$ cat src/rtl/mmio_keyled.sv
// mmio_keyled: memory-mapped LED output register and debounced push-button inputs.
//
// Register window (256 bytes at BASE_ADDR, offset = address[7:2]):
//   0x00 LED       rw   LED register
//   0x04 LED_SET   wo   LED |= data, reads 0
//   0x08 LED_CLR   wo   LED &= ~data, reads 0
//   0x0C KEY_STATE ro   debounced pressed state
//   0x10 KEY_EDGE  rw1c sticky press events (new press wins over same-cycle clear)
//   0x14 IRQ_MASK  rw   per-key interrupt enable
//
// Ports:
//   clk          system clock
//   reset        asynchronous active-low reset
//   address      byte address from the core
//   write_data   store data
//   write_enable one-cycle store strobe
//   read_data    registered load data (0 outside the window / unmapped offsets)
//   hit          registered: previous-cycle address was inside the window
//   keys_in      raw asynchronous key pins
//   leds_out     LED drive
//   irq          registered level interrupt, |(KEY_EDGE & IRQ_MASK)
module mmio_keyled #(
  parameter logic [31:0] BASE_ADDR       = 32'h0000_8000,
  parameter int unsigned NUM_LEDS        = 10,
  parameter int unsigned NUM_KEYS        = 4,
  parameter int unsigned DEBOUNCE_CYCLES = 50000,
  parameter bit          KEY_ACTIVE_LOW  = 1'b1
) (
  input  logic                clk,
  input  logic                reset,
  input  logic [31:0]         address,
  input  logic [31:0]         write_data,
  input  logic                write_enable,
  output logic [31:0]         read_data,
  output logic                hit,
  input  logic [NUM_KEYS-1:0] keys_in,
  output logic [NUM_LEDS-1:0] leds_out,
  output logic                irq
);

  localparam int unsigned     CntW   = $clog2(DEBOUNCE_CYCLES);
  localparam logic [CntW-1:0] CntMax = CntW'(DEBOUNCE_CYCLES - 1);

  // Raw pin level meaning "not pressed"; synchronizers reset to it.
  localparam logic [NUM_KEYS-1:0] RawIdle = {NUM_KEYS{KEY_ACTIVE_LOW}};

  localparam logic [5:0] OffLed    = 6'h00;
  localparam logic [5:0] OffLedSet = 6'h01;
  localparam logic [5:0] OffLedClr = 6'h02;
  localparam logic [5:0] OffKeySt  = 6'h03;
  localparam logic [5:0] OffKeyEdg = 6'h04;
  localparam logic [5:0] OffIrqMsk = 6'h05;

  logic                           sel;
  logic                           wr;
  logic [5:0]                     off;
  logic                           unused_bits;

  logic [NUM_LEDS-1:0]            led_q, led_d;
  logic [NUM_KEYS-1:0]            mask_q, mask_d;
  logic [NUM_KEYS-1:0]            edge_q, edge_d;
  logic [NUM_KEYS-1:0]            sync1_q, sync2_q, sync;
  logic [NUM_KEYS-1:0]            stable_q, stable_d, stable_prev_q;
  logic [NUM_KEYS-1:0][CntW-1:0]  cnt_q, cnt_d;
  logic [31:0]                    rdata_d;
  logic                           irq_d;

  assign sel         = (address[31:8] == BASE_ADDR[31:8]);
  assign off         = address[7:2];
  assign wr          = sel & write_enable;
  assign unused_bits = ^{address[1:0], write_data};

  assign sync = KEY_ACTIVE_LOW ? ~sync2_q : sync2_q;

  // Debounce: any cycle where sync matches stable restarts the count.
  always_comb begin
    stable_d = stable_q;
    for (int i = 0; i < int'(NUM_KEYS); i++) begin
      cnt_d[i] = '0;
      if (sync[i] != stable_q[i]) begin
        if (cnt_q[i] == CntMax) begin
          stable_d[i] = sync[i];
        end else begin
          cnt_d[i] = cnt_q[i] + CntW'(1);
        end
      end
    end
  end

  always_comb begin
    led_d  = led_q;
    mask_d = mask_q;
    edge_d = edge_q;
    if (wr) begin
      case (off)
        OffLed:    led_d  = write_data[NUM_LEDS-1:0];
        OffLedSet: led_d  = led_q | write_data[NUM_LEDS-1:0];
        OffLedClr: led_d  = led_q & ~write_data[NUM_LEDS-1:0];
        OffKeyEdg: edge_d = edge_q & ~write_data[NUM_KEYS-1:0];
        OffIrqMsk: mask_d = write_data[NUM_KEYS-1:0];
        default: ;
      endcase
    end
    // Applied after the clear so a new press survives a same-cycle W1C.
    edge_d = edge_d | (stable_q & ~stable_prev_q);
  end

  always_comb begin
    rdata_d = '0;
    if (sel) begin
      case (off)
        OffLed:    rdata_d[NUM_LEDS-1:0] = led_q;
        OffKeySt:  rdata_d[NUM_KEYS-1:0] = stable_q;
        OffKeyEdg: rdata_d[NUM_KEYS-1:0] = edge_q;
        OffIrqMsk: rdata_d[NUM_KEYS-1:0] = mask_q;
        default: ;
      endcase
    end
  end

  assign irq_d = |(edge_q & mask_q);

  always_ff @(posedge clk or negedge reset) begin
    if (!reset) begin
      led_q         <= '0;
      mask_q        <= '0;
      edge_q        <= '0;
      sync1_q       <= RawIdle;
      sync2_q       <= RawIdle;
      stable_q      <= '0;
      stable_prev_q <= '0;
      cnt_q         <= '0;
      read_data     <= '0;
      hit           <= 1'b0;
      irq           <= 1'b0;
    end else begin
      led_q         <= led_d;
      mask_q        <= mask_d;
      edge_q        <= edge_d;
      sync1_q       <= keys_in;
      sync2_q       <= sync1_q;
      stable_q      <= stable_d;
      stable_prev_q <= stable_q;
      cnt_q         <= cnt_d;
      read_data     <= rdata_d;
      hit           <= sel;
      irq           <= irq_d;
    end
  end

  assign leds_out = led_q;

endmodule

$ cat config.mk
export PLATFORM = ihp-sg13g2
export DESIGN_NAME = mmio_keyled
export DESIGN_NICKNAME = d
export VERILOG_FILES = /design/src/rtl/mmio_keyled.sv
export SDC_FILE = /design/constraint.sdc
export NUM_CORES = 1
export LEC_CHECK = 0
export ABC_AREA = 1
export BUFFER_PORTS_ARGS = -buffer_cell sg13g2_buf_4
export CAP_MARGIN = 30
export CORE_MARGIN = 24
export CORE_UTILIZATION = 59
export CTS_CLUSTER_DIAMETER = 30
export DETAILED_ROUTE_END_ITERATION = 8
export PLACE_DENSITY = 0.88
export SLEW_MARGIN = 0
export SYNTH_ARGS = -nofsm -noshare
export SYNTH_HDL_FRONTEND = slang
export SYNTH_SLANG_ARGS = --single-unit
$ cat constraint.sdc
create_clock -name clk -period 2.4 [get_ports clk]
set_clock_uncertainty 0.2 [all_clocks]
set_input_delay 0 -clock clk [delete_from_list [all_inputs] [get_ports clk]]
set_output_delay 0 -clock clk [all_outputs]
set_load 0.005 [all_outputs]
$ cat ihp-sg13g2_excerpts/config.mk
# From ihp-sg13g2/config.mk (excerpt)
# A value set with ?= is a default, which the design's own settings replace.
export DONT_USE_CELLS += \
sg13g2_lgcp_1 \
sg13g2_sighold \
sg13g2_slgcp_1 \
sg13g2_dfrbp_2
export CORE_MARGIN ?= 17.5
export PLACE_DENSITY ?= 0.65
export MIN_ROUTING_LAYER    ?= Metal2
export MAX_ROUTING_LAYER    ?= Metal5
$ cat ihp-sg13g2_excerpts/tech.lef
# From ihp-sg13g2/lef/sg13g2_tech.lef (excerpt)
LAYER Metal1
  TYPE ROUTING ;
  DIRECTION HORIZONTAL ;
  PITCH 0.42 ;
  WIDTH 0.16 ;
END Metal1
LAYER Metal2
  TYPE ROUTING ;
  DIRECTION VERTICAL ;
  PITCH 0.48 ;
  WIDTH 0.20 ;
END Metal2
LAYER Metal3
  TYPE ROUTING ;
  DIRECTION HORIZONTAL ;
  PITCH 0.42 ;
  WIDTH 0.20 ;
END Metal3
LAYER Metal4
  TYPE ROUTING ;
  DIRECTION VERTICAL ;
  PITCH 0.48 ;
  WIDTH 0.20 ;
END Metal4
LAYER Metal5
  TYPE ROUTING ;
  DIRECTION HORIZONTAL ;
  PITCH 0.42 ;
  WIDTH 0.20 ;
END Metal5
# From ihp-sg13g2/lef/sg13g2_stdcell.lef (excerpt)
SITE CoreSite
  CLASS CORE ;
  SIZE 0.48 BY 3.78 ;
END CoreSite
$ cat ihp-sg13g2_excerpts/setRC.tcl
# From ihp-sg13g2/setRC.tcl (excerpt)
# kohm/um and pF/um, for estimates until the routed wires are extracted.
set_layer_rc -layer Metal2 -resistance 2.53519E-03 -capacitance 1.69121E-04
set_layer_rc -layer Metal3 -resistance 1.54329E-03 -capacitance 1.82832E-04
set_layer_rc -layer Metal4 -resistance 6.31424E-04 -capacitance 1.66454E-04
set_layer_rc -layer Metal5 -resistance 6.84051E-04 -capacitance 8.57431E-05
set_wire_rc -signal -resistance 2.07259E-03 -capacitance 1.73072E-04
set_wire_rc -clock -resistance 2.48603E-03 -capacitance 1.44812E-04
$ cat ihp-sg13g2_excerpts/cells.lib
/* Parts of the Liberty data used for synthesis and timing (excerpt, values as in the source). It
   holds, for a selection of cell families, the type with the most total area after synthesis of the
   first run. It also covers part of the worst setup path after layout of the first run. Delay
   tables are given for some arcs of that path. Everything else is left out. */
/* ihp-sg13g2/lib/sg13g2_stdcell_typ_1p20V_25C.lib */
library (sg13g2_stdcell_typ_1p20V_25C) {
  delay_model : table_lookup;
  capacitive_load_unit (1,pf);
  leakage_power_unit : "1pW";
  time_unit : "1ns";
  voltage_unit : "1V";
  nom_temperature : 25;
  nom_voltage : 1.2;
  operating_conditions (sg13g2_stdcell_typ_1p20V_25C) {
    process : 1;
    temperature : 25;
    voltage : 1.2;
  }
  lu_table_template (TIMING_DELAY_7x7ds1) {
    variable_1 : input_net_transition;
    variable_2 : total_output_net_capacitance;
  }
  cell (sg13g2_buf_1) {
    area : 7.2576;
    pin (X) {
      direction : "output";
      function : "A";
      timing () {
        related_pin : "A";
        timing_sense : positive_unate;
        timing_type : combinational;
        cell_fall (TIMING_DELAY_7x7ds1) {
          index_1 ("0.0186, 0.0966, 0.174, 0.3294, 0.6408, 1.263, 2.5074");
          index_2 ("0.001, 0.0234, 0.039, 0.0648, 0.108, 0.18, 0.3");
          values ( \
            "0.0526983, 0.107891, 0.142774, 0.200168, 0.296146, 0.455843, 0.722237", \
            "0.0854813, 0.142136, 0.177085, 0.234525, 0.330515, 0.491617, 0.756459", \
            "0.105421, 0.163464, 0.198522, 0.256115, 0.352066, 0.511884, 0.778005", \
            "0.132725, 0.194589, 0.229552, 0.287209, 0.383192, 0.54323, 0.809102", \
            "0.16867, 0.237272, 0.27227, 0.32979, 0.425438, 0.585066, 0.851331", \
            "0.212305, 0.292907, 0.329177, 0.387075, 0.482603, 0.641712, 0.908017", \
            "0.262584, 0.362418, 0.402889, 0.463657, 0.559591, 0.719389, 0.985341" \
          );
        }
      }
    }
    pin (A) {
      direction : "input";
      capacitance : 0.00226339;
      rise_capacitance : 0.00229273;
      fall_capacitance : 0.00223405;
    }
  }
  cell (sg13g2_dfrbpq_1) {
    area : 48.9888;
    cell_leakage_power : 510.516;
    pin (Q) {
      direction : "output";
      function : "IQ";
    }
    pin (CLK) {
      direction : "input";
      capacitance : 0.00276968;
      rise_capacitance : 0.00296935;
      fall_capacitance : 0.00253673;
    }
    pin (D) {
      direction : "input";
      capacitance : 0.00141962;
      rise_capacitance : 0.00140953;
      fall_capacitance : 0.00142972;
    }
    pin (RESET_B) {
      direction : "input";
      capacitance : 0.00508666;
      rise_capacitance : 0.00509659;
      fall_capacitance : 0.00507838;
    }
    ff (IQ,IQN) {
      clear : "RESET_B'";
      clocked_on : "CLK";
      next_state : "D";
    }
  }
  cell (sg13g2_inv_1) {
    area : 5.4432;
    cell_leakage_power : 63.0032;
    pin (Y) {
      direction : "output";
      function : "!(A)";
    }
    pin (A) {
      direction : "input";
      capacitance : 0.00286745;
      rise_capacitance : 0.0029192;
      fall_capacitance : 0.00281571;
    }
  }
  cell (sg13g2_nand2_1) {
    area : 7.2576;
    cell_leakage_power : 81.2456;
    pin (Y) {
      direction : "output";
      function : "!(A*B)";
    }
    pin (A) {
      direction : "input";
      capacitance : 0.00288593;
      rise_capacitance : 0.00292764;
      fall_capacitance : 0.00284422;
    }
    pin (B) {
      direction : "input";
      capacitance : 0.00297812;
      rise_capacitance : 0.00309603;
      fall_capacitance : 0.0028602;
    }
  }
  cell (sg13g2_nand3_1) {
    area : 9.072;
    pin (Y) {
      direction : "output";
      function : "!(A*B*C)";
      timing () {
        related_pin : "C";
        timing_sense : negative_unate;
        timing_type : combinational;
        cell_fall (TIMING_DELAY_7x7ds1) {
          index_1 ("0.0186, 0.0966, 0.174, 0.3294, 0.6408, 1.263, 2.5074");
          index_2 ("0.001, 0.0234, 0.039, 0.0648, 0.108, 0.18, 0.3");
          values ( \
            "0.0571511, 0.192513, 0.285443, 0.439264, 0.696317, 1.12471, 1.839", \
            "0.0828929, 0.223763, 0.317191, 0.471129, 0.728545, 1.15743, 1.87152", \
            "0.099889, 0.250183, 0.344842, 0.499122, 0.756678, 1.18554, 1.8998", \
            "0.123249, 0.295429, 0.395541, 0.55316, 0.811579, 1.24064, 1.95658", \
            "0.153729, 0.37037, 0.482429, 0.65214, 0.919915, 1.35218, 2.06685", \
            "0.191117, 0.4857, 0.621321, 0.817591, 1.11162, 1.56554, 2.29138", \
            "0.248953, 0.650458, 0.832689, 1.07665, 1.42319, 1.93123, 2.70611" \
          );
        }
      }
    }
    pin (A) {
      direction : "input";
      capacitance : 0.00287977;
      rise_capacitance : 0.00291574;
      fall_capacitance : 0.0028438;
    }
    pin (B) {
      direction : "input";
      capacitance : 0.00300949;
      rise_capacitance : 0.00311491;
      fall_capacitance : 0.00290407;
    }
    pin (C) {
      direction : "input";
      capacitance : 0.00297917;
      rise_capacitance : 0.00310025;
      fall_capacitance : 0.00285809;
    }
  }
  cell (sg13g2_nor2_1) {
    area : 7.2576;
    cell_leakage_power : 82.9235;
    pin (Y) {
      direction : "output";
      function : "!(A+B)";
    }
    pin (A) {
      direction : "input";
      capacitance : 0.00304068;
      rise_capacitance : 0.00301218;
      fall_capacitance : 0.00306918;
    }
    pin (B) {
      direction : "input";
      capacitance : 0.00291906;
      rise_capacitance : 0.00299277;
      fall_capacitance : 0.00284534;
    }
  }
  cell (sg13g2_nor3_2) {
    area : 16.3296;
    pin (Y) {
      direction : "output";
      function : "!(A+B+C)";
      timing () {
        related_pin : "C";
        timing_sense : negative_unate;
        timing_type : combinational;
        cell_rise (TIMING_DELAY_7x7ds1) {
          index_1 ("0.0186, 0.0966, 0.174, 0.3294, 0.6408, 1.263, 2.5074");
          index_2 ("0.001, 0.0468, 0.078, 0.1296, 0.216, 0.36, 0.6");
          values ( \
            "0.0462979, 0.253526, 0.390759, 0.617562, 0.997037, 1.62928, 2.68308", \
            "0.0695274, 0.282839, 0.420789, 0.648393, 1.02916, 1.66096, 2.71514", \
            "0.0837911, 0.313448, 0.451341, 0.678827, 1.05892, 1.69223, 2.74592", \
            "0.103388, 0.372808, 0.514885, 0.74282, 1.1224, 1.75539, 2.80949", \
            "0.131708, 0.469908, 0.631673, 0.872589, 1.25616, 1.88833, 2.94145", \
            "0.171893, 0.606864, 0.806901, 1.08925, 1.50625, 2.1514, 3.20189", \
            "0.229713, 0.794729, 1.05377, 1.40776, 1.91268, 2.63493, 3.73142" \
          );
        }
      }
    }
    pin (A) {
      direction : "input";
      capacitance : 0.00575969;
      rise_capacitance : 0.00569391;
      fall_capacitance : 0.00582547;
    }
    pin (B) {
      direction : "input";
      capacitance : 0.0057518;
      rise_capacitance : 0.00575015;
      fall_capacitance : 0.00575344;
    }
    pin (C) {
      direction : "input";
      capacitance : 0.00557185;
      rise_capacitance : 0.00574315;
      fall_capacitance : 0.00540054;
    }
  }
  cell (sg13g2_o21ai_1) {
    area : 9.072;
    cell_leakage_power : 126.64;
    pin (Y) {
      direction : "output";
      function : "!((A1+A2)*B1)";
    }
    pin (A1) {
      direction : "input";
      capacitance : 0.00337155;
      rise_capacitance : 0.00346418;
      fall_capacitance : 0.00327892;
    }
    pin (A2) {
      direction : "input";
      capacitance : 0.0033406;
      rise_capacitance : 0.00352754;
      fall_capacitance : 0.00315366;
    }
    pin (B1) {
      direction : "input";
      capacitance : 0.00320963;
      rise_capacitance : 0.00329962;
      fall_capacitance : 0.00311964;
    }
  }
}
### Cells and area after synthesis of the first run, for the excerpt's cell types

Cells by type
* dfrbpq_1: number 110, total area 5388.8 µm²
* nor2_1: number 86, total area 624.2 µm²
* inv_1: number 77, total area 419.1 µm²
* nand2_1: number 45, total area 326.6 µm²
* o21ai_1: number 35, total area 317.5 µm²
* buf_1: number 26, total area 188.7 µm²
* nor3_2: number 9, total area 147.0 µm²
* nand3_1: number 9, total area 81.6 µm²
* other types (18): number 135, total area 1391.3 µm²
* all cells: number 532, total area 8884.8 µm²

### Worst setup path after layout of the first run, arc by arc

Loads are pin plus wire capacitance. Wire resistance can move a delay away from a plain table lookup.

* kind: input -> register
* arrival at the input port: 0.0000 ns

Arcs
* dlygate4sd3_1: arc A -> X, edges fall -> fall, input wire delay 0.0001 ns, input slew 0.0002 ns, fanout 1, output load 0.0068 pF, cell delay 0.3689 ns
* buf_4: arc A -> X, edges fall -> fall, input wire delay 0.0001 ns, input slew 0.0473 ns, fanout 1, output load 0.0065 pF, cell delay 0.0800 ns
* nor3_2: arc C -> Y, edges fall -> rise, input wire delay 0.0001 ns, input slew 0.0213 ns, fanout 2, output load 0.0127 pF, cell delay 0.1000 ns
* nor2b_1: arc B_N -> Y, edges rise -> rise, input wire delay 0.0002 ns, input slew 0.1106 ns, fanout 1, output load 0.0055 pF, cell delay 0.1356 ns
* dlygate4sd3_1: arc A -> X, edges rise -> rise, input wire delay 0.0000 ns, input slew 0.0622 ns, fanout 2, output load 0.0087 pF, cell delay 0.3944 ns
* nand3_1: arc C -> Y, edges rise -> fall, input wire delay 0.0001 ns, input slew 0.0546 ns, fanout 2, output load 0.0118 pF, cell delay 0.1354 ns
* dlygate4sd3_1: arc A -> X, edges fall -> fall, input wire delay 0.0001 ns, input slew 0.1255 ns, fanout 2, output load 0.0133 pF, cell delay 0.4583 ns
* buf_1: arc A -> X, edges fall -> fall, input wire delay 0.0000 ns, input slew 0.0681 ns, fanout 8, output load 0.0445 pF, cell delay 0.1760 ns
* o21ai_1: arc A2 -> Y, edges fall -> rise, input wire delay 0.0014 ns, input slew 0.1428 ns, fanout 1, output load 0.0033 pF, cell delay 0.1180 ns
* dlygate4sd3_1: arc A -> X, edges rise -> rise, input wire delay 0.0000 ns, input slew 0.0869 ns, fanout 1, output load 0.0060 pF, cell delay 0.3980 ns

* arrival: 2.3668 ns
* required time: 2.4108 ns
* path slack: 0.0440 ns

==> flow_metrics.tcl, run 1 <==
set metrics [dict create \
    globalRoutemetal2Util 0.225 \
    wl_um 17800 \
    worst-path-max-fanout 8 \
    clock_sinks 110 \
    antenna_left 0 \
    cp_cell_sequence "dlygate4sd3_1, buf_4, nor3_2, nor2b_1, dlygate4sd3_1, nand3_1, dlygate4sd3_1, buf_1, o21ai_1, dlygate4sd3_1" \
    pre_cts_ws_ns 0.567 \
    synth_cell_types 26 \
    clockBufferDepth 2 \
    synth_mux_area_frac 0.00613 \
    ys_warn_count 1 \
    die_w_um 171 \
    holdWs_ns 0.00393 \
    fin_ws_ns 0.0440 \
    track_usage 0.0838 \
    fin_crit_ns 2.36 \
    p_leak_nw 295 \
    hp-class "flip-flop to flip-flop" \
    critical-path-max-stage-delay_ns 0.46 \
    wl_per_cell_um 26.0 \
    drt_drc_violations_left 0 \
    start_util 0.619 \
    peakVddDrop_uv 4220 \
    gp_congestion 0.633 \
    avgSynthCellArea_um2 16.7 \
    gr-usage-metal3 0.120 \
    cts_tree "done" \
    clk_pin_slew_ns 0.04 \
    tightest_slew_ns 0.360 \
    die_h_um 171 \
    required_ns 2.41 \
    cap_violations 0 \
    slew_violations 0 \
    utilization 0.781 \
    fillers 497 \
    drv_fanout 1 \
    areaGrowthSynthToFinish_pct 26.0 \
    hold_viol 0 \
    worstSetupPathType "input pin to flip-flop" \
    max_slew_margin 0.856 \
    via_count 4181 \
    placed_cells 619 \
    final_cell_mix "dfrbpq_1 (110), nor2_1 (86), inv_1 (79)" \
    grt_max_degree 17 \
    crit_path_start_kind "input pin" \
    timing.fmax_ghz 0.424 \
    powerDensity_nw_per_um2 318 \
    seq_area_um2 5390 \
    placement_rows 31 \
    synth_compound_area_frac 0.0547 \
    violations "fanout limit" \
    clockRootBuffer "buf_4" \
    dr.pass1.iters 4 \
    synth_comb_area_leader "simple AND/OR/NAND/NOR gates" \
    period_share 0.982 \
    numCtsBuffers 17 \
    seq_area_frac_synth 0.607 \
    busiest_layer "Metal2" \
    crit_path_top_delay_cell "dlygate4sd3_1" \
    h-tree-depth 4 \
    vias_per_cell 6.11 \
    cpMostUsedCell "dlygate4sd3_1" \
    nNetsFinal 755 \
    power_mw 3.56 \
    syn-cell-area_um2 8890 \
    cp_num_buf_inv 6 \
    core-area_um2 14300 \
    status "finished with violations" \
    synth-xor-area-share 0.00817 \
    cts_setup_buffers 0 \
    grt_pass1_wl_um 28200 \
    boundaryPins 115 \
    antenna_cells 0 \
    synth-simple-area-share 0.255 \
    end_kind "flip-flop" \
    grt-ovfl-total 0 \
    portBuffers 68 \
    tapCellCount 0 \
    ys_ff_latch 110 \
    setup_viol 0 \
    die_area_um2 29100 \
    multiInputGateArea_um2 2900 \
    final_cell_count_no_fill 684 \
    metal4_usage 0.00249 \
    syn-instance-count 532 \
    place_hpwl_um 12500 \
    layout_commonest_cell "dfrbpq_1" \
    antenna_found_initial 0 \
    drive_gt1_frac 0.156 \
    grt_pass1_vias 4188 \
    drt_iter0_markers 267 \
    crit_arrival_ns 2.37 \
    clock_latency_ns 0.33 \
    crit_family "buffers and inverters" \
]
==> path summary, 6_finish.rpt <==
check	slack (ns)	startpoint	to	cells past startpoint
min in group asynchronous	0.04	reset	cnt_q[47]	2
worst max register to register	0.53	cnt_q[32]	cnt_q[47]	9
worst min-delay path	0.004	sync1_q[2]	sync2_q[2]	0
worst max-delay path	0.04	address[5]	leds_out[6]	10
worst min register to register	0.004	sync1_q[2]	sync2_q[2]	0
max in group asynchronous	1.19	reset	edge_q[0]	5
==> where the power goes <==
group	switching, mW	internal [mW]
Clock	0.413	0.505
Sequential	0.00856	2.48
Combinational	0.0743	0.0786
Total	0.496	3.07
==> per-stage QoR <==
| stage | instance area, µm² | TNS [ns] |
|---|---|---|
| 4_1_cts | 11200 | 0 |
| 5_1_grt | 11200 | -0.0102 |
| 6_report | 11200 | 0 |
| 3_3_place_gp | 10000 | 0 |
| 3_5_place_dp | 10000 | 0 |
| 2_1_floorplan | 9040 | 0 |
==> synthesized netlist by cell type <==
library cell,count,area [µm²]
dfrbpq_1,110,5390
nor2_1,86,624
inv_1,77,419
nor3_1,58,526
nand2_1,45,327
o21ai_1,35,318
buf_1,26,189
nand4_1,11,120
a21oi_1,9,81.6
nand3_1,9,81.6
nor2b_1,9,81.6
nor3_2,9,147
nor4_1,9,98.0
a22oi_1,8,86.8
and3_1,8,102
nand2_2,4,43.5
nor2b_2,4,50.8
xor2_1,4,58.1
mux2_1,3,54.4
nand3b_1,2,25.4
and2_1,1,9.07
nand2b_1,1,9.07
nand2b_2,1,14.5
or2_1,1,9.07
tielo,1,7.26
xnor2_1,1,14.5
==> kinds of logic after synthesis <==
group	count (synthesis)
muxes	3
other	1
DFF	110
AOI/OAI and AO/OA	52
xor gates and xnor gates	5
and+or+nand+nor	258
buffers and inverters	103
==> flip-flops by register name, summed over array words and instances, names as in the netlist <==
register,flops
cnt_q,64
stable_prev_q,4
sync2_q,4
mask_q,4
edge_q,4
stable_q,4
leds_out,10
sync1_q,4
irq,1
read_data,10
hit,1
==> what timing repair did <==
item                       in CTS  in global routing
setup endpoints to repair       0                  6
hold endpoints to repair       60                  0
gates resized for setup         0                  6
hold buffers                   47                  0
==> routing by layer <==
| metal | wire, µm | up-vias |
|---|---|---|
| Metal2 | 9520 | 1909 |
| Metal3 | 7430 | 171 |
| Metal1 | - | 2099 |
| Metal4 | 861 | 2 |
| Metal5 | 0 | - |
==> worst register-to-register path: cells and delay by family (launching register included) <==
family,cells,stage delay (ns)
AND/OR/NAND/NOR,9,1.33
flip-flops,1,0.22
==> final cells by class <==
class                      count  share of cell area
multi-input combinational    318               0.259
timing repair buffer         138               0.172
sequential                   110               0.481
clock buffer                  17              0.0350
inverter                      77              0.0374
clock inverter                 2            0.000972
tie                           22              0.0143
Power figures use the tool's default switching activity.
==> run 2: changes to the inputs <==
--- a/config.mk
+++ b/config.mk
@@ -9,10 +9,10 @@
 export BUFFER_PORTS_ARGS = -buffer_cell sg13g2_buf_4
 export CAP_MARGIN = 30
 export CORE_MARGIN = 24
-export CORE_UTILIZATION = 59
+export CORE_UTILIZATION = 49
 export CTS_CLUSTER_DIAMETER = 30
 export DETAILED_ROUTE_END_ITERATION = 8
-export PLACE_DENSITY = 0.88
+export PLACE_DENSITY = 0.78
 export SLEW_MARGIN = 0
 export SYNTH_ARGS = -nofsm -noshare
 export SYNTH_HDL_FRONTEND = slang
==> constraint.sdc (replaced) <==
create_clock -name clk -period 2 [get_ports clk]
set_clock_uncertainty 0.2 [all_clocks]
set_input_delay 0 -clock clk [delete_from_list [all_inputs] [get_ports clk]]
set_output_delay 0 -clock clk [all_outputs]
set_load 0.005 [all_outputs]
==> run 2 against run 1 <==
Effect of this change:
- the flow finishes with violations (hold timing, fanout limit)
- final area is 0.36% lower
- die area grew 14%
- first-iteration DRC count down 30%
- critical path type unchanged
- combinational power grew 17%
- largest cell class unchanged
- register-to-register slack lost 0.29 ns
- wire length shrank 9.2%
- worst setup slack gained 0.033 ns
- utilization decreased by 13 points
- worst hold slack worse by 0.0068 ns
- non-clock buffer count fell by 1
- final cell count is 0.15% lower
==> flow_metrics.tcl, run 2 (synthesized netlist as in run 1, its figures left out) <==
set metrics [dict create \
    drv_fanout 1 \
    core-area_um2 17300 \
    critical-path-max-stage-delay_ns 0.48 \
    drive_gt1_frac 0.158 \
    grt_max_degree 17 \
    boundaryPins 115 \
    wl_metal3_um 7160 \
    place_area_um2 10000 \
    p_leak_nw 463 \
    cap_violations 0 \
    worst-path-max-fanout 8 \
    tightest_slew_ns 0.298 \
    end_kind "flip-flop" \
    dr.pass1.iters 4 \
    wl_per_cell_um 23.7 \
    portBuffers 68 \
    numCtsBuffers 17 \
    die_h_um 183 \
    timing.fmax_ghz 0.520 \
    crit_arrival_ns 1.92 \
    fin_crit_ns 1.92 \
    setup_viol 0 \
    max_slew_margin 0.881 \
    placement_rows 34 \
    pwr-share-comb 0.042 \
    nNetsFinal 754 \
    period_share 0.962 \
    antenna_found_initial 0 \
    clk_pin_slew_ns 0.04 \
    antenna_left 0 \
    switching_power_uw 584 \
    wl_um 16200 \
    worstSetupPathType "input pin to flip-flop" \
    grt_pass1_vias 4114 \
    grt-ovfl-total 0 \
    violations "hold timing, fanout limit" \
    required_ns 1.99 \
    die_w_um 183 \
    utilization 0.646 \
    drt_drc_violations_left 0 \
    areaGrowthSynthToFinish_pct 25.5 \
    crit_path_start_kind "input pin" \
    power.share.clock 0.257 \
    internal_power_mw 3.68 \
    clock_latency_ns 0.33 \
    seqPwrFrac 0.701 \
    track_usage 0.0675 \
    peakVddDrop_uv 4710 \
    clock_sinks 110 \
    start_util 0.514 \
    cp_cell_sequence "dlygate4sd3_1, buf_4, nor3_1, nand2_1, dlygate4sd3_1, nor3_2, nand2_1, dlygate4sd3_1, o21ai_1" \
    cpMostUsedCell "dlygate4sd3_1" \
    holdWs_ns -0.00291 \
    vias_per_cell 5.81 \
    clockBufferDepth 2 \
    pre_cts_ws_ns 0.213 \
    drt_iter0_markers 187 \
    powerDensity_nw_per_um2 382 \
    gp_congestion 0.602 \
    cts_tree "done" \
    wl_metal2_um 8640 \
    hp-class "flip-flop to flip-flop" \
    antenna_cells 0 \
    via_count 3968 \
    grt_pass1_wl_um 26400 \
    regMostFlops "cnt_q" \
    crit_path_top_delay_cell "dlygate4sd3_1" \
    final_cell_mix "dfrbpq_1 (110), nor2_1 (86), inv_1 (79)" \
    fin_ws_ns 0.0768 \
    status "finished with violations" \
    hold_viol 2 \
    route.metal4.wl_um 369 \
    die_area_um2 33400 \
    place_hpwl_um 12000 \
    h-tree-depth 4 \
    largest_reg_flops 64 \
    slew_violations 0 \
    clockRootBuffer "buf_4" \
    stdcell_area_um2 11200 \
    tapCellCount 0 \
    p_sw_frac 0.137 \
    layout_commonest_cell "dfrbpq_1" \
]
run 2: cell types whose count changed in the layout (fill, tap and decap cells not counted):
| cell | change |
|---|---|
| dlygate4sd3_1 | -2 |
| nand2_2 | -1 |
| buf_1 | -1 |
| buf_8 | -1 |
| buf_2 | +3 |
| nand2_1 | +1 |
run 2: layout make-up:
cell class | instances | area (µm²)
timing repair buffer | 137 | 1890
fill | 803 | 6120
clock inverter | 2 | 10.9
clock buffer | 17 | 392
inverter | 77 | 419
multi-input combinational | 318 | 2890
tie | 22 | 160
sequential | 110 | 5390
run 2: worst paths after layout:
check / from / to / slack, ns / cells past startpoint
hold reg to reg: sync1_q[2] / sync2_q[2] / -0.003 / 0
hold / removal: sync1_q[2] / sync2_q[2] / -0.003 / 0
setup reg to reg: cnt_q[16] / cnt_q[31] / 0.24 / 13
min in group asynchronous: reset / cnt_q[44] / 0.04 / 2
max in group asynchronous: reset / cnt_q[16] / 0.90 / 5
setup / recovery: address[5] / mask_q[2] / 0.08 / 9
run 2: power by group through the flow:
| stage | sequential [mW] | combinational (mW) | clock, mW |
|---|---|---|---|
| 6_report | 2.99 | 0.179 | 1.10 |
| 4_1_cts | 2.99 | 0.175 | 1.13 |
| 3_5_place_dp | 3.02 | 0.139 | 0 |
| 2_1_floorplan | 3.02 | 0.0485 | 0 |
| 3_3_place_gp | 3.02 | 0.134 | 0 |
| 5_1_grt | 2.99 | 0.198 | 1.21 |
run 2: critical path, delay by kind of cell:
family | cells | cell delay [ns]
buffers and inverters | 4 | 1.35
and+or+nand+nor | 4 | 0.44
AOI/OAI and AO/OA | 1 | 0.12
run 2: layer usage:
layer	GRT usage	vias up	part of all wire
Metal1	-	2092	-
Metal2	0.175	1797	0.53
Metal3	0.103	79	0.44
Metal4	0	0	0.023
Metal5	0	-	0
run 2: per-stage QoR:
| stage | hold slack, ns | std cells | TNS [ns] | power [mW] |
|---|---|---|---|---|
| after global routing | 0.00862 | 683 | -0.00616 | 4.39 |
| final | -0.00291 | 683 | 0 | 4.26 |
| after global placement | -0.0752 | 620 | 0 | 3.15 |
| after CTS | 0.000944 | 683 | 0 | 4.29 |
| after detailed placement | -0.0761 | 620 | 0 | 3.16 |
| after floorplan | -0.149 | 553 | 0 | 3.07 |
run 2: repair_timing:
action / in CTS / in global routing
setup endpoints to repair: 0 / 5
resized for setup: 0 / 2
hold endpoints to repair: 72 / 0
hold buffers: 44 / 0
setup buffers: 0 / 0
==> run 3: changes to the inputs <==
--- a/config.mk
+++ b/config.mk
@@ -10,6 +10,7 @@
 export CAP_MARGIN = 30
 export CORE_MARGIN = 24
 export CORE_UTILIZATION = 49
+export CTS_BUF_LIST = sg13g2_buf_16
 export CTS_CLUSTER_DIAMETER = 30
 export DETAILED_ROUTE_END_ITERATION = 8
 export PLACE_DENSITY = 0.78
==> run 3 against run 2 <==
Effect of this change:
- the run ends with fanout limit unresolved
- count of clock-buffer cells in the layout did not move
- via count is 0.18% lower
- register-to-register slack barely moved
- worst hold slack better by 0.057 ns
- global-route usage up 0.21 points
- sequential share of layout area decreased by 0.90 points
- sequential power is essentially flat
- critical path type unchanged
- largest cell class unchanged
==> flow_metrics.tcl, run 3 (synthesized netlist as in run 1, its figures left out) <==
set metrics [dict create \
    wl_metal2_um 8980 \
    h-tree-depth 4 \
    timing.fmax_ghz 0.526 \
    clock_latency_ns 0.21 \
    start_util 0.514 \
    fillers 773 \
    drt_drc_violations_left 0 \
    cts_tree "done" \
    numCtsBuffers 17 \
    boundaryPins 115 \
    crit_family "buffers and inverters" \
    antenna_cells 0 \
    die_area_um2 33400 \
    cp_cell_sequence "dlygate4sd3_1, buf_4, nor3_1, nor2b_2, dlygate4sd3_1, nand3_1, dlygate4sd3_1, o21ai_1" \
    track_usage 0.0696 \
    cap_violations 0 \
    clockBufferDepth 2 \
    slew_violations 0 \
    areaGrowthSynthToFinish_pct 27.9 \
    placement_rows 34 \
    route.metal4.wl_um 406 \
    final_cell_count_no_fill 673 \
    die_h_um 183 \
    nNetsFinal 744 \
    tapCellCount 0 \
    violations "fanout limit" \
    final_cell_mix "dfrbpq_1 (110), nor2_1 (86), inv_1 (79)" \
    power_mw 5.00 \
    wl_metal3_um 7220 \
    antenna_found_initial 0 \
    grt-ovfl-total 0 \
    grt_pass1_wl_um 26900 \
    pre_cts_ws_ns 0.213 \
    worstSetupPathType "input pin to flip-flop" \
    hold_viol 0 \
    utilization 0.658 \
    antenna_left 0 \
    holdWs_ns 0.0538 \
    layout_commonest_cell "dfrbpq_1" \
    cp_num_buf_inv 4 \
    gp_congestion 0.602 \
    peakVddDrop_uv 5300 \
    portBuffers 68 \
    core-area_um2 17300 \
    largest_reg_flops 64 \
    clk_pin_slew_ns 0.03 \
    via_count 3961 \
    regMostFlops "cnt_q" \
    fin_ws_ns 0.0977 \
    crit_path_start_kind "input pin" \
    drive_gt1_frac 0.160 \
    fin_setup_tns_ns 0 \
    vias_per_cell 5.89 \
    required_ns 1.88 \
    cpMostUsedCell "dlygate4sd3_1" \
    period_share 0.951 \
    max_slew_margin 0.870 \
    hp-class "input pin to flip-flop" \
    top_layer_used "Metal4" \
    grt_pass1_vias 4095 \
    crit_arrival_ns 1.79 \
    rsz0062_at_grt "no" \
    status "finished with violations" \
    drv_fanout 1 \
    drt_iter0_markers 198 \
    wl_um 16600 \
    tightest_slew_ns 0.327 \
    p_leak_nw 460 \
    placed_cells 620 \
    critical-path-max-stage-delay_ns 0.44 \
    powerDensity_nw_per_um2 440 \
    fin_crit_ns 1.90 \
    clock_sinks 110 \
    clockRootBuffer "buf_16" \
    setup_viol 0 \
    dr.pass1.iters 4 \
    wl_per_cell_um 24.7 \
    crit_path_top_delay_cell "dlygate4sd3_1" \
    worst-path-max-fanout 2 \
    end_kind "flip-flop" \
    cts_setup_buffers 0 \
    stdcell_area_um2 11400 \
    die_w_um 183 \
    grt_max_degree 17 \
    place_area_um2 10000 \
    place_hpwl_um 12000 \
]
==> run 3: cell types whose count changed in the layout (fill, tap and decap cells not counted), sizes merged <==
cell	change
dlygate4sd3	-10
==> run 3: worst min-delay path, stage by stage <==
cell,delay (ns)
buf_4,0.06
nor3_1,0.05
nand2_1,0.05
nor2_1,0.09
a22oi_1,0.11
a21oi_1,0.06
==> run 3: repair_timing <==
| action | in CTS | in global routing |
|---|---|---|
| endpoints found under the setup margin | 0 | 3 |
| hold buffers | 34 | 0 |
| endpoints found under the hold margin | 51 | 0 |
| gates resized for setup | 0 | 2 |
==> run 3: cell type report <==
type,count,area (µm²),area share
clock inverter,2,10.9,0.000958
multi-input combinational,318,2890,0.254
tie,22,160,0.0140
clock buffer,17,771,0.0678
sequential,110,5390,0.474
inverter,77,419,0.0369
timing repair buffer,127,1730,0.152
==> run 3: power by group <==
group | total [mW] | internal (mW) | switching [mW]
combinational | 0.177 | 0.0915 | 0.0857
sequential | 3.00 | 2.99 | 0.00962
clock | 1.83 | 1.23 | 0.597
==> run 3: worst paths after layout <==
check	slack [ns]	cells past startpoint	startpoint	end
setup reg to reg	0.23	11	cnt_q[0]	cnt_q[13]
setup / recovery	0.1	8	address[5]	leds_out[2]
max in group asynchronous	0.78	5	reset	cnt_q[16]
hold reg to reg	0.06	1	stable_prev_q[1]	edge_q[1]
hold / removal	0.05	6	address[7]	read_data[3]
min in group asynchronous	0.17	2	reset	cnt_q[44]
==> run 3: layer usage <==
| metal | track usage | up-vias |
|---|---|---|
| Metal5 | 0 | - |
| Metal3 | 0.103 | 68 |
| Metal2 | 0.183 | 1820 |
| Metal1 | - | 2073 |
| Metal4 | 0.00160 | 0 |
